==> config.mk <==
export PLATFORM = asap7
export DESIGN_NAME = barrel_hit_detector
export DESIGN_NICKNAME = d
export VERILOG_FILES = /design/src/rtl/barrel_pkg.sv /design/src/rtl/box_overlap.sv /design/src/rtl/barrel_hit_detector.sv
export SDC_FILE = /design/constraint.sdc
export NUM_CORES = 1
export LEC_CHECK = 0
export ABC_AREA = 1
export BUFFER_PORTS_ARGS = -buffer_cell BUFx4_ASAP7_75t_R
export CORE_MARGIN = 0.5
export CORE_UTILIZATION = 60
export CORNER = WC
export CTS_CLUSTER_DIAMETER = 10
export CTS_CLUSTER_SIZE = 40
export DETAILED_ROUTE_END_ITERATION = 8
export HOLD_SLACK_MARGIN = 2.0
export PLACE_DENSITY_LB_ADDON = 0.12
export SLEW_MARGIN = 10
export SYNTH_ARGS = -nofsm -noshare
export SYNTH_HDL_FRONTEND = slang
export SYNTH_HIERARCHICAL = 1
export SYNTH_MINIMUM_KEEP_SIZE = 0
export SYNTH_SLANG_ARGS = --single-unit
==> constraint.sdc <==
# times in ps, capacitances in fF
create_clock -name clk -period 910 [get_ports clk]
set_input_delay 182 -clock clk [delete_from_list [all_inputs] [get_ports clk]]
set_output_delay 182 -clock clk [all_outputs]
set_load 5 [all_outputs]
==> src/rtl/barrel_pkg.sv <==
// rtl/barrel_pkg.sv - shared types and default geometry for the barrel hit detector
package barrel_pkg;

    localparam int NUM_BARRELS  = 10;
    localparam int DONKEY_W     = 64;
    localparam int DONKEY_H     = 64;
    localparam int BARREL_W     = 32;
    localparam int BARREL_H     = 32;
    localparam int GRACE_CYCLES = 65_000_000;

    typedef logic [10:0] pos_t;
    typedef pos_t [NUM_BARRELS-1:0] barrel_pos_t;

    typedef enum logic [1:0] {
        DISABLED,
        ARMED,
        GRACE
    } hit_state_t;

endpackage

==> src/rtl/box_overlap.sv <==
// rtl/box_overlap.sv - combinational strict-overlap test of two axis-aligned boxes
// Ports:
//   a_x, a_y  top-left of box A (size A_W x A_H)
//   b_x, b_y  top-left of box B (size B_W x B_H)
//   overlap   high when the boxes share interior area (touching edges do not count)
module box_overlap
    import barrel_pkg::*;
#(
    parameter int A_W = 64,
    parameter int A_H = 64,
    parameter int B_W = 32,
    parameter int B_H = 32
) (
    input  pos_t a_x,
    input  pos_t a_y,
    input  pos_t b_x,
    input  pos_t b_y,
    output logic overlap
);

    // One extra bit so position + size can never wrap.
    logic [11:0] ax;
    logic [11:0] ay;
    logic [11:0] bx;
    logic [11:0] by;

    always_comb begin
        ax = {1'b0, a_x};
        ay = {1'b0, a_y};
        bx = {1'b0, b_x};
        by = {1'b0, b_y};
        overlap = (ax < (bx + 12'(B_W))) && (bx < (ax + 12'(A_W))) &&
                  (ay < (by + 12'(B_H))) && (by < (ay + 12'(A_H)));
    end

endmodule

==> src/rtl/barrel_hit_detector.sv <==
// rtl/barrel_hit_detector.sv - per-barrel overlap-entry pulses with optional post-hit grace (BARREL_HIT_GRACE_EN)
// Ports:
//   clk, rst             game clock, synchronous active-high reset
//   game_en              low freezes and clears detection
//   xpos/ypos_donkey     donkey top-left
//   xpos/ypos_barrel     barrel top-left per slot
//   barrel_active        slot is on screen
//   hit                  one-cycle pulse per newly overlapping barrel
//   grace_active         high while new hits are suppressed
module barrel_hit_detector
    import barrel_pkg::*;
#(
    parameter int NUM_BARRELS  = barrel_pkg::NUM_BARRELS,
    parameter int DONKEY_W     = barrel_pkg::DONKEY_W,
    parameter int DONKEY_H     = barrel_pkg::DONKEY_H,
    parameter int BARREL_W     = barrel_pkg::BARREL_W,
    parameter int BARREL_H     = barrel_pkg::BARREL_H,
    parameter int GRACE_CYCLES = barrel_pkg::GRACE_CYCLES
) (
    input  logic                   clk,
    input  logic                   rst,
    input  logic                   game_en,
    input  pos_t                   xpos_donkey,
    input  pos_t                   ypos_donkey,
    input  pos_t [NUM_BARRELS-1:0] xpos_barrel,
    input  pos_t [NUM_BARRELS-1:0] ypos_barrel,
    input  logic [NUM_BARRELS-1:0] barrel_active,
    output logic [NUM_BARRELS-1:0] hit,
    output logic                   grace_active
);

    logic [NUM_BARRELS-1:0] ovl_raw;
    logic [NUM_BARRELS-1:0] ovl;

    for (genvar gi = 0; gi < NUM_BARRELS; gi++) begin : g_box
        box_overlap #(
            .A_W (DONKEY_W),
            .A_H (DONKEY_H),
            .B_W (BARREL_W),
            .B_H (BARREL_H)
        ) u_box (
            .a_x     (xpos_donkey),
            .a_y     (ypos_donkey),
            .b_x     (xpos_barrel[gi]),
            .b_y     (ypos_barrel[gi]),
            .overlap (ovl_raw[gi])
        );
    end

    // An inactive slot never overlaps, so dropping it clears history silently
    // and re-activating it while overlapping reads as a fresh entry.
    assign ovl = ovl_raw & barrel_active;

    hit_state_t             state_q, state_d;
    logic [NUM_BARRELS-1:0] ovl_q, ovl_d;
    logic [NUM_BARRELS-1:0] ovl_prev_q, ovl_prev_d;
    logic [NUM_BARRELS-1:0] hit_q, hit_d;
    logic [NUM_BARRELS-1:0] rise;

    assign rise = ovl_q & ~ovl_prev_q;

`ifdef BARREL_HIT_GRACE_EN
    localparam int CNT_W = $clog2(GRACE_CYCLES + 1);

    logic [CNT_W-1:0] cnt_q, cnt_d;
    logic             grace_q, grace_d;
`else
    // Grace length is meaningless without the grace window.
    localparam int unused_grace_cycles = GRACE_CYCLES;
`endif

    always_comb begin
        state_d    = state_q;
        ovl_d      = ovl;
        ovl_prev_d = ovl_q;
        hit_d      = '0;
`ifdef BARREL_HIT_GRACE_EN
        cnt_d      = cnt_q;
        grace_d    = 1'b0;
`endif
        if (!game_en) begin
            state_d    = DISABLED;
            ovl_d      = '0;
            ovl_prev_d = '0;
`ifdef BARREL_HIT_GRACE_EN
            cnt_d      = '0;
`endif
        end else begin
            case (state_q)
                DISABLED: begin
                    // History stays clear for the enabling edge, so a barrel
                    // already overlapping at enable is seen as an entry.
                    state_d    = ARMED;
                    ovl_d      = '0;
                    ovl_prev_d = '0;
                end
                ARMED: begin
                    hit_d = rise;
`ifdef BARREL_HIT_GRACE_EN
                    if (|rise) begin
                        cnt_d   = CNT_W'(GRACE_CYCLES - 1);
                        grace_d = 1'b1;
                        state_d = GRACE;
                    end
`endif
                end
`ifdef BARREL_HIT_GRACE_EN
                GRACE: begin
                    // History keeps tracking, so entries made during grace
                    // never produce a late hit.
                    if (cnt_q == '0) begin
                        state_d = ARMED;
                    end else begin
                        cnt_d   = cnt_q - CNT_W'(1);
                        grace_d = 1'b1;
                    end
                end
`endif
                default: state_d = DISABLED;
            endcase
        end
    end

    always_ff @(posedge clk) begin
        if (rst) begin
            state_q    <= DISABLED;
            ovl_q      <= '0;
            ovl_prev_q <= '0;
            hit_q      <= '0;
`ifdef BARREL_HIT_GRACE_EN
            cnt_q      <= '0;
            grace_q    <= 1'b0;
`endif
        end else begin
            state_q    <= state_d;
            ovl_q      <= ovl_d;
            ovl_prev_q <= ovl_prev_d;
            hit_q      <= hit_d;
`ifdef BARREL_HIT_GRACE_EN
            cnt_q      <= cnt_d;
            grace_q    <= grace_d;
`endif
        end
    end

    assign hit = hit_q;

`ifdef BARREL_HIT_GRACE_EN
    assign grace_active = grace_q;
`else
    assign grace_active = 1'b0;
`endif

endmodule

==> results of run 1 <==
[power by group]
part | internal, mW | switching [mW] | total, mW
Clock | 0.0129 | 0.0122 | 0.0252
Sequential | 0.0318 | 0.0000933 | 0.0319
Combinational | 0.119 | 0.143 | 0.264
[worst paths after layout]
check | start | endpoint | slack [ps] | depth (start not counted)
worst min register to register | ovl_q[1]$_SDFF_PP0_ | ovl_prev_q[1]$_SDFF_PP0_ | 86 | 1
worst max register to register | state_q[0]$_SDFFE_PP0N_ | ovl_q[9]$_SDFF_PP0_ | 522 | 4
worst min-delay path | ovl_q[1]$_SDFF_PP0_ | ovl_prev_q[1]$_SDFF_PP0_ | 86 | 1
worst max-delay path | xpos_donkey[7] | ovl_q[3]$_SDFF_PP0_ | 296 | 12
[through the flow]
stage	total power, mW	std cells	hold slack [ps]
final	0.321	2764	85.7
after global routing	0.336	2764	86.6
after CTS	0.323	2764	84.6
after detailed placement	0.298	2757	86.2
after floorplan	0.238	2360	83.3
after global placement	0.294	2757	86.1
[final cells by class]
type | count | area, sq um | area share
Timing Repair Buffer | 273 | 27.8 | 0.101
Inverter | 492 | 21.7 | 0.0790
Tap cell | 148 | 4.32 | 0.0157
Tie cell | 1 | 0.0437 | 0.000159
Sequential cell | 31 | 9.04 | 0.0329
Multi-Input combinational cell | 1812 | 211 | 0.768
Clock buffer | 7 | 0.831 | 0.00303
[cell families (layout without fill, tap and decap cells)]
| kind of cell | Yosys count | in the layout |
|---|---|---|
| buffers and inverters | 516 | 772 |
| AOI/OAI and AO/OA | 510 | 510 |
| DFF | 31 | 31 |
| adders and majority gates | 90 | 90 |
| xor gates and xnor gates | 240 | 240 |
| other | 1 | 1 |
| and+or+nand+nor | 972 | 972 |
[flip-flops by register name (all words and copies together) (netlist names)]
| name | cells |
|---|---|
| state_q | 1 |
| ovl_q | 10 |
| ovl_prev_q | 10 |
| hit | 10 |
[worst reg2reg max path, stage delays in order, from the launching register on]
cell and delay [ps]:
DFFHQNx1 84, INVx2 20, NAND3x2 102, BUFx5 128, NOR2x2 48
[routing by layer]
metal / global-route usage / vias to the layer above / wire length, um
M1: - / 7811 / -
M2: 0.320 / 9718 / 1970
M3: 0.239 / 734 / 2090
M4: 0.0220 / 134 / 384
M5: 0.0184 / 2 / 112
M6: 0 / 0 / 0
M7: 0 / - / 0
[placed cells by master, fill, tap and decap left out, types with 2 or more instances in the layout]
cell type and instances:
BUFx6f 2, OR3x1 20, AND3x1 10, NOR2x1 290, OAI21x1 250, NAND2x1 330
BUFx2 5, AND4x1 10, NAND3x1 60, OA21x2 40, XOR2x1 10, INVx2 11
XOR2x2 140, INVx1 480, XNOR2x2 80, AND2x2 71, NAND2x2 40, DFFHQNx1 31
AO21x1 20, BUFx4 269, NOR3x1 60, OR2x2 10, XNOR2x1 10, MAJx2 90
NAND3x2 11, AOI21x1 200, NOR2x2 60
==> metrics.yaml, run 1 <==
timing:
  rsz0062_at_grt: "no"
  max_freq_mhz: 1630
  fin_setup_tns_ps: 0
  layout_min_cycle_time_ps: 614
  setup_violations: 0
  drv_slew: 0
  skew_ps: 4.63
  final.setup.worst_slack_ps: 296
  tightest_slew_ps: 233
  hold_violations: 0
  period_share: 0.675
  relSlewSlack: 0.273
final_layout:
  postLayoutCoreUtil: 0.682
  nNetsFinal: 2871
  drive_gt1_frac: 0.319
  fin_area_sq_um: 275
  num_antenna_cells: 0
  fillers: 2368
  syn_to_final_growth_pct: 11.9
die:
  core-area_sq_um: 402
  die-area_sq_um: 451
  initial_core_util: 0.610
  chipHeight_um: 21.2
  pin_count: 266
  die_w_um: 21.2
  rows: 74
cts:
  cts_max_level: 2
  cts_made_buffers: 5
  cts.path.max_buffers: 2
  holdBufCountCts: 0
  cts_resized: 0
  clkSlewWorstSetupHoldPaths_ps: 31
  cts_setup_buffers: 0
  clk_latency_ps: 79
  cts_sinks: 31
  cts_tree: "done"
  root_buffer: "BUFx4"
worst_setup_path:
  start_kind: "primary input"
  critPathMaxStageDelay_ps: 99
  cp-end-kind: "flip-flop"
  critPathRequiredTime_ps: 968
  setup.worst_path.class: "primary input to flip-flop"
  cp_max_fo: 36
  cpMostUsedCell: "NAND2x1"
  worst-path-buf-inv: 2
  worstPathArrival_ps: 672
  crit_chain: "BUFx4, BUFx2, XNOR2x2, NOR2x1, NOR3x1, NAND2x1, NAND2x1, AOI21x1, NAND2x1, NOR3x1, NAND2x1, NOR2x2"
  slowest_stage: "BUFx2"
  path_delay_family: "buffers and inverters"
detailed_routing:
  drt_iter0_drc: 183
  route.detailed.wl_per_inst_um: 1.65
  drc: 0
  via_per_inst: 6.66
  dr.pass1.iters: 4
  num_vias: 18399
  wl_um: 4550
  postRouteAntennaNets: 0
yosys:
  syn_area_sq_um: 245
  ys_ff_latch: 31
  syn_inst: 2360
  yosysSeqAreaShare: 0.0368
  synth-main-ff-cell: "DFFHQNx1"
  synth_compound_gate_area_share: 0.238
  synth-async-reset-ratio: 0
  synth_top_area_frac: 0.119
  yosys.cell_count.top_type: "INVx1"
  synth_comb_area_leader: "simple AND/OR/NAND/NOR gates"
  yosysTopAreaCell: "OAI21x1"
  synth.top_cells.by_area: "OAI21x1 (12%), NAND2x1 (12%), NOR2x1 (10%)"
  synthDistinctLibCells: 29
  ys.warnings.count: 42
  synthSimpleGateAreaFrac: 0.416
  synthTopCellsByCount: "INVx1 (480), NAND2x1 (330), NOR2x1 (290), OAI21x1 (250), AOI21x1 (200)"
  synthAdderAreaFrac: 0.0481
  synthesis.nets: 2615
  synthXorXnorAreaFrac: 0.158
  syn_area_per_cell_sq_um: 0.104
place:
  dpl_cell_area_sq_um: 274
  portBuffers: 264
  place.gp.congestion: 0.590
  place_ws_ps: 213
  dpl.hpwl_um: 4100
global_route:
  grt_overflow: 0
  grt_max_degree: 51
  grt_pass1_vias: 17584
  grt_pass1_wl_um: 7700
  grtUsageTotal: 0.123
power:
  powerDensity_nw_per_um2: 1170
  p_leak_nw: 2740
  ir_worst_vdd_mv: 0.579
job:
  drv_cap: 0
hold_path:
  hold_class: "flip-flop to flip-flop"
run_status:
  status: "complete, no violations"
Note: power is estimated with default switching activity, not from simulation.
==> run 2, diff against run 1 <==
- clock period: 910 -> 610 ps (I/O delays scaled with it)
==> run 2 against run 1 <==
  * Sequential power up 49%
  * Global-route usage increased by 0.23 points
  * Combinational power rose by 50%
  * Die area unchanged
  * Clock power is 100% higher
  * Via count is essentially flat
  * Clock-buffer cell count grew 1
  * Core utilization up 0.66 points
  * Power is 54% higher
==> metrics.yaml, run 2 (same netlist as run 1, synthesis figures left out) <==
timing:
  relSlewSlack: 0.470
  rsz0062_at_grt: "no"
  fin_setup_tns_ps: 0
  skew_ps: 5.23
  fin_hold_ws_ps: 84.2
  tightest_slew_ps: 170
  layout_min_cycle_time_ps: 470
  drv_slew: 0
  setup_violations: 0
  final.setup.worst_slack_ps: 140
  max_freq_mhz: 2130
  hold_violations: 0
  period_share: 0.771
die:
  core-area_sq_um: 402
  pin_count: 266
  chipHeight_um: 21.2
  die_w_um: 21.2
  initial_core_util: 0.610
  die-area_sq_um: 451
  rows: 74
worst_setup_path:
  reg2reg_setup_slack_ps: 285
  worst-r2r-cell-count: 4
  critPathRequiredTime_ps: 670
  worstPathArrival_ps: 530
  r2r-start: "state_q[0]$_SDFFE_PP0N_"
  start_kind: "primary input"
  reg2reg_to: "ovl_q[5]$_SDFF_PP0_"
  cp_max_fo: 30
  cp-end-kind: "flip-flop"
  setup.worst_path.class: "primary input to flip-flop"
cts:
  cts_tree: "done"
  holdBufCountCts: 0
  cts_setup_buffers: 0
  cts_sinks: 31
  cts_made_buffers: 5
  cts.path.max_buffers: 2
  root_buffer: "BUFx4"
  cts_resized: 0
  clk_latency_ps: 84
  cts_max_level: 2
  clkSlewWorstSetupHoldPaths_ps: 34
detailed_routing:
  dr_wl_m3_um: 2130
  route.detailed.wl_per_inst_um: 1.66
  dr.pass1.iters: 4
  wl_m2_um: 1950
  drc: 0
  wl_um: 4630
  via_per_inst: 6.61
  postRouteAntennaNets: 0
  drt_iter0_drc: 172
  wl_m4_um: 395
  num_vias: 18410
job:
  drv_cap: 0
global_route:
  grt_pass1_vias: 17781
  grt_overflow: 0
  grt_pass1_wl_um: 7790
  grt_max_degree: 31
  grtUsageTotal: 0.126
power:
  powerDensity_nw_per_um2: 1780
  p_leak_nw: 2790
  ir_worst_vdd_mv: 1.23
  total_power_mw: 0.493
place:
  portBuffers: 264
  dpl.hpwl_um: 4220
  dpl_cell_area_sq_um: 276
  place.gp.congestion: 0.589
  place_ws_ps: 53.4
final_layout:
  fillers: 2415
  mostFrequentLayoutCells: "INVx1 (480), NAND2x1 (330), NOR2x1 (290), BUFx4 (269), OAI21x1 (250)"
  layout_commonest_cell: "INVx1"
  num_antenna_cells: 0
  nNetsFinal: 2890
  fin_area_sq_um: 277
  drive_gt1_frac: 0.324
  syn_to_final_growth_pct: 13.0
hold_path:
  hold_class: "primary input to flip-flop"
  hp-start: "rst"
  min_path_cells: 3
  hold-path-endpoint: "state_q[0]$_SDFFE_PP0N_"
run_status:
  status: "complete, no violations"
run 2: critical path: stages:
cell and delay, ps:
BUFx4 62, INVx1 61, NOR2x2 41, NAND2x1 27
MAJx2 45, NAND2x1 28, NOR2x1 22, NAND2x1 23
NAND2x1 18, NOR3x1 23, NAND2x1 23, NOR2x2 17
run 2: metal layers:
| metal | up-vias | part of all wire | global-route usage |
|---|---|---|---|
| M1 | 7845 | - | - |
| M3 | 700 | 0.46 | 0.247 |
| M5 | 2 | 0.030 | 0.0248 |
| M4 | 144 | 0.085 | 0.0270 |
| M6 | 2 | 0 | 0 |
| M7 | - | 0.0015 | 0 |
| M2 | 9717 | 0.42 | 0.311 |
run 2: worst max-delay path by stage:
stage,depth (start not counted),endpoint,from,slack (ps)
after detailed placement,12,ovl_q[5]$_SDFF_PP0_,ypos_donkey[8],53
after global placement,12,ovl_q[0]$_SDFF_PP0_,ypos_donkey[8],61
final,12,ovl_q[5]$_SDFF_PP0_,ypos_donkey[8],140
after global routing,12,ovl_q[5]$_SDFF_PP0_,ypos_donkey[8],125
after CTS,12,ovl_q[5]$_SDFF_PP0_,ypos_donkey[8],147
after floorplan,11,ovl_q[0]$_SDFF_PP0_,xpos_donkey[6],178
run 2: layout make-up:
| type | instances | area, sq um | area share |
|---|---|---|---|
| tie cells | 1 | 0.0437 | 0.000158 |
| inverters | 492 | 21.7 | 0.0783 |
| clock buffers | 8 | 1.22 | 0.00442 |
| well taps | 148 | 4.32 | 0.0156 |
| flip-flops and latches | 31 | 9.04 | 0.0326 |
| repair buffers | 292 | 30.1 | 0.108 |
| multi-input cells | 1812 | 211 | 0.761 |
run 2: through the flow:
| stage | cells | util |
|---|---|---|
| final | 2784 | 0.689 |
| after global routing | 2784 | 0.689 |
| after CTS | 2784 | 0.689 |
| after detailed placement | 2776 | 0.686 |
| after global placement | 2776 | 0.686 |
| after floorplan | 2360 | - |
run 2: where the power goes:
part / switching [mW] / internal (mW)
Clock: 0.0193 / 0.0310
Combinational: 0.214 / 0.179
Sequential: 0.000141 / 0.0474
Total: 0.233 / 0.257
